## src/rtl/reg_file_param.sv

```systemverilog
// Parametrised register file: one write port, two registered read ports,
// optional hardwired-zero register 0, optional write-to-read bypass, read-valid strobe.
module reg_file_param #(
  parameter int DATA_WIDTH = 32,
  parameter int ADDR_WIDTH = 5,
  parameter int ZERO_REG   = 1,
  parameter int BYPASS     = 1
) (
  input  logic                  CLK,
  input  logic                  RESET,
  input  logic                  READ,
  input  logic                  WRITE,
  input  logic [ADDR_WIDTH-1:0] ADDR_R1,
  input  logic [ADDR_WIDTH-1:0] ADDR_R2,
  input  logic [ADDR_WIDTH-1:0] ADDR_W,
  input  logic [DATA_WIDTH-1:0] DATA_W,
  output logic [DATA_WIDTH-1:0] DATA_R1,
  output logic [DATA_WIDTH-1:0] DATA_R2,
  output logic                  VALID_R
);

  localparam int DEPTH = 2 ** ADDR_WIDTH;

  logic [DATA_WIDTH-1:0] regs_q [DEPTH];
  logic [DATA_WIDTH-1:0] rd1_q, rd1_d;
  logic [DATA_WIDTH-1:0] rd2_q, rd2_d;
  logic                  vld_q;
  logic                  wr_en;
  logic [DEPTH-1:0]      wr_dec_d;

  // Writes to register 0 are dropped when it is hardwired to zero.
  assign wr_en = WRITE && !((ZERO_REG != 0) && (ADDR_W == '0));

  always_comb begin
    wr_dec_d = '0;
    if (wr_en) wr_dec_d[ADDR_W] = 1'b1;
  end

  function automatic logic [DATA_WIDTH-1:0] rd_mux(
    input logic [ADDR_WIDTH-1:0] addr,
    input logic [DATA_WIDTH-1:0] stored,
    input logic                  wen,
    input logic [ADDR_WIDTH-1:0] waddr,
    input logic [DATA_WIDTH-1:0] wdata
  );
    if ((ZERO_REG != 0) && (addr == '0))
      return '0;
    else if ((BYPASS != 0) && wen && (waddr == addr))
      return wdata;
    else
      return stored;
  endfunction

  always_comb begin
    rd1_d = rd_mux(ADDR_R1, regs_q[ADDR_R1], wr_en, ADDR_W, DATA_W);
    rd2_d = rd_mux(ADDR_R2, regs_q[ADDR_R2], wr_en, ADDR_W, DATA_W);
  end

  always_ff @(posedge CLK) begin
    if (RESET) begin
      for (int i = 0; i < DEPTH; i++) regs_q[i] <= '0;
      rd1_q <= '0;
      rd2_q <= '0;
      vld_q <= 1'b0;
    end else begin
      for (int i = 0; i < DEPTH; i++)
        if (wr_dec_d[i]) regs_q[i] <= DATA_W;
      if (READ) begin
        rd1_q <= rd1_d;
        rd2_q <= rd2_d;
      end
      vld_q <= READ;
    end
  end

  assign DATA_R1 = rd1_q;
  assign DATA_R2 = rd2_q;
  assign VALID_R = vld_q;

endmodule

```

## config.mk

```make
export PLATFORM = ihp-sg13g2
export DESIGN_NAME = reg_file_param
export DESIGN_NICKNAME = d
export VERILOG_FILES = /design/src/rtl/reg_file_param.sv
export SDC_FILE = /design/constraint.sdc
export NUM_CORES = 2
export LEC_CHECK = 0
export BUFFER_PORTS_ARGS = -buffer_cell sg13g2_buf_2
export CORE_ASPECT_RATIO = 0.5
export CORE_MARGIN = 30
export CORE_UTILIZATION = 45
export DETAILED_ROUTE_END_ITERATION = 7
export SYNTH_ARGS = -nofsm -noshare
export SYNTH_HDL_FRONTEND = slang
export SYNTH_SLANG_ARGS = --single-unit
export TNS_END_PERCENT = 1
```

## constraint.sdc

```tcl
create_clock -name CLK -period 3.13 [get_ports CLK]
set_clock_uncertainty 0.05 [all_clocks]
set_input_delay 0.1565 -clock CLK [delete_from_list [all_inputs] [get_ports CLK]]
set_output_delay 0.1565 -clock CLK [all_outputs]
set_load 0.05 [all_outputs]
```

==> results.md <==
* Layout Area Growth over Synthesis at 15.7%
* CP Data Required Time at 3.38 ns
* Clock power share at 38.7%
* Most frequent cells in the layout: nand2_1 (1,514), dfrbpq_1 (1,057), tiehi (1,057)
* WP buf/inv at 4
* CTS max path bufs at 4
* CTS clock-pin slew for the worst setup and hold paths at 0.03 ns
* DRC Markers at 0
* Die Ht at 413 um
* Tap cells at 0
* Crit Path Class: in -> reg
* Initial Util at 45.2%
* GP Congestion at 0.541
* Top delay family on crit path: buffers and inverters
* Failing checks: fanout limit
* Synth warn at 1
* Row count at 93
* Ant diodes at 0
* Rel. slew slack at 57.2%
* Post-Route WL at 327 mm
* Post-CTS Setup Bufs at 0
* Final Slew Violations at 0
* Hpwl dp at 260 mm
* Worst slew pin tran at 1.07 ns
* Fraction of power consumed by sequential logic at 54.0%
* Final min period at 2.47 ns
* Crit-path slowest cell: nor4_1
* Critical Path Max Stage Delay at 0.69 ns
* Fmax at 404 MHz
* Mapped cell area at 112,000 um^2
* Number of port buffers at 115
* Fin. Hold Viols at 0
* CTS buffer count at 182
* Largest net degree at the start of global routing at 17
* Critical path's most frequent cell: buf_1
* Initial DRC Count at 3,919
* I/O pin total at 116
* Switching power at 6.08 mW
* Synthesized instance count at 6,318
* Global route overflow at 0
* Most common cell after layout, fill and taps aside: nand2_1
* Seq cells post-synth at 1,057
* Root Driver: buf_16
* CP Capture Type: flop
* Final critical-path share of the clock period at 79.0%
* Hold crit path type: in -> reg
* ANT nets after route at 0
* Worst skew pair latency at 0.43 ns
* Chip width at 766 um
* Pleak at 8080 nW
* RSZ-0062 raised after global routing: no
* Core region area at 248,000 um^2
* TritonCTS clock tree: done
* Setup TNS at 0 ns
* Register area share after synthesis at 46.2%
* Main flop type after synthesis: dfrbpq_1
* CTS sink count at 1,057
* Critical Path, Cell by Cell: buf_2 -> buf_1 -> buf_1 -> buf_1 -> mux4_1 -> nor2_1 -> nor4_1 -> nand2_1 -> o21ai_1
* Pint at 28.3 mW
* Worst setup SP type: input pin
* Placed Cells at 7,735
* Average cell area after synthesis at 17.7 um^2
* # setup viols final at 0
* Die area at 316,000 um^2
* Comb power frac at 7.3%
* MaxCap Viol Count at 0
* Yosys cell types at 35
* Ratio of cells with drive above 1 in the final layout at 5.47%
* Gr usage total at 12.9%
* H-tree depth at 5
* Sw Share at 17.7%
* First-pass GRT wire length at 454 mm
* Vias at 53.1k
* Initial DRT Pass Iterations at 5
* WP data arrival at 2.72 ns
* Antenna violations before repair at 1
* Final Non-Filler Cells at 7,958
* DR vias/cell at 6.67
* NumNets Final at 8,004
* Number of global-route vias before repair at 51.7k
* Power density over the cells at 265 nW/um^2
* CP Max Fanout at 8
* Peak supply drop at 15,100 uV
* Max-fanout violation count at 1
* Wire per inst at 41.1 um
* Status: finished with violations
## worst paths after layout
path                                startpoint                        to  slack [ns]  cells after the start
setup / recovery                    ADDR_R1[0]  DATA_R1[18]$_SDFFE_PP0P_        0.66                      9
hold / removal                      ADDR_R1[3]  DATA_R1[22]$_SDFFE_PP0P_        0.15                      4
setup reg to reg  regs_q[17][17]$_SDFFCE_PN0P_  DATA_R1[17]$_SDFFE_PP0P_        1.22                      5
hold reg to reg       regs_q[30][20]$_DFFE_PP_  regs_q[30][20]$_DFFE_PP_        0.26                      2
## logic make-up (layout without fill, tap and decap cells)
logic type | after synthesis | in the layout | synth area share (%)
other cells | 1 | 1057 | 0.00647
xor+xnor | 10 | 10 | 0.129
flops | 1057 | 1057 | 46.2
simple gates | 2636 | 2636 | 18.9
compound gates | 1330 | 1330 | 11.3
buf+inv | 737 | 1321 | 6.96
mux | 547 | 547 | 16.6
## routing by layer
| layer | vias up | GRT usage, % | wire (um) |
|---|---|---|---|
| Metal3 | 2300 | 23.0 | 160000 |
| Metal4 | 109 | 0.631 | 19800 |
| Metal1 | 25400 | - | - |
| Metal2 | 25300 | 27.7 | 144000 |
| Metal5 | - | 0.423 | 3540 |
## through the flow
stage	power, mW	hold slack, ns	setup slack (ns)	utilization, %	cell area, um^2
after global routing	34.9	0.0507	0.810	52.3	130000
after global placement	21.1	0.245	0.310	48.6	121000
after CTS	34.2	0.0288	0.816	52.3	130000
final	34.4	0.151	0.656	52.3	130000
after detailed placement	21.1	0.251	0.274	48.6	121000
after floorplan	20.4	0.234	1.70	-	120000
## worst min-delay path: cells and delay by family
family                 cells  cell delay (ns)
buffers and inverters      1             0.18
AO/OA/AOI/OAI              2             0.18
AND/OR/NAND/NOR            1             0.06
## flip-flops by register name (all words and copies together), names as in the netlist
name / cells
regs_q: 992
DATA_R1: 32
VALID_R: 1
DATA_R2: 32
## power groups by stage
stage,logic (mW),clock network [mW],registers (mW)
floorplan,1.68,0,18.8
global placement,2.41,0,18.7
detailed placement,2.41,0,18.7
CTS,2.45,13.2,18.6
global route,2.63,13.7,18.6
finish,2.52,13.3,18.6
## synthesized netlist by cell type (2+ instances only)
| library cell | instances | area share (%) |
|---|---|---|
| a21o_1 | 4 | 0.045 |
| a21oi_1 | 472 | 3.8 |
| a221oi_1 | 73 | 0.95 |
| a22oi_1 | 85 | 0.82 |
| and2_1 | 6 | 0.049 |
| buf_1 | 276 | 1.8 |
| buf_16 | 3 | 0.12 |
| buf_2 | 234 | 1.9 |
| buf_4 | 177 | 2.3 |
| buf_8 | 39 | 0.82 |
| dfrbpq_1 | 1057 | 46 |
| inv_1 | 6 | 0.029 |
| inv_2 | 2 | 0.013 |
| mux2_1 | 114 | 1.8 |
| mux4_1 | 433 | 15 |
| nand2_1 | 1514 | 9.8 |
| nand2_2 | 2 | 0.019 |
| nand2b_1 | 618 | 5.0 |
| nand3_1 | 25 | 0.20 |
| nand3b_1 | 2 | 0.023 |
| nand4_1 | 11 | 0.11 |
| nor2_1 | 204 | 1.3 |
| nor2b_1 | 45 | 0.36 |
| nor2b_2 | 2 | 0.023 |
| nor3_1 | 50 | 0.40 |
| nor4_1 | 47 | 0.46 |
| nor4_2 | 13 | 0.25 |
| o21ai_1 | 696 | 5.6 |
| or2_1 | 78 | 0.63 |
| or3_1 | 7 | 0.079 |
| or4_1 | 10 | 0.13 |
| xnor2_1 | 10 | 0.13 |
## area by class of cell
cell class                      count  area (um^2)
Inverter                            8         47.2
Fill cell                       13600       118000
Sequential cell                  1057        51800
Tie cell                         1057         7670
Multi-Input combinational cell   4523        52500
Timing Repair Buffer             1124         9130
Clock inverter                      1         5.44
Clock buffer                      188         8530
## repair_timing
item                      CTS  global route
hold endpoints to repair  233             0
gates resized for setup     0             0
hold buffers               34             0
(Power assumes the default switching activity.)
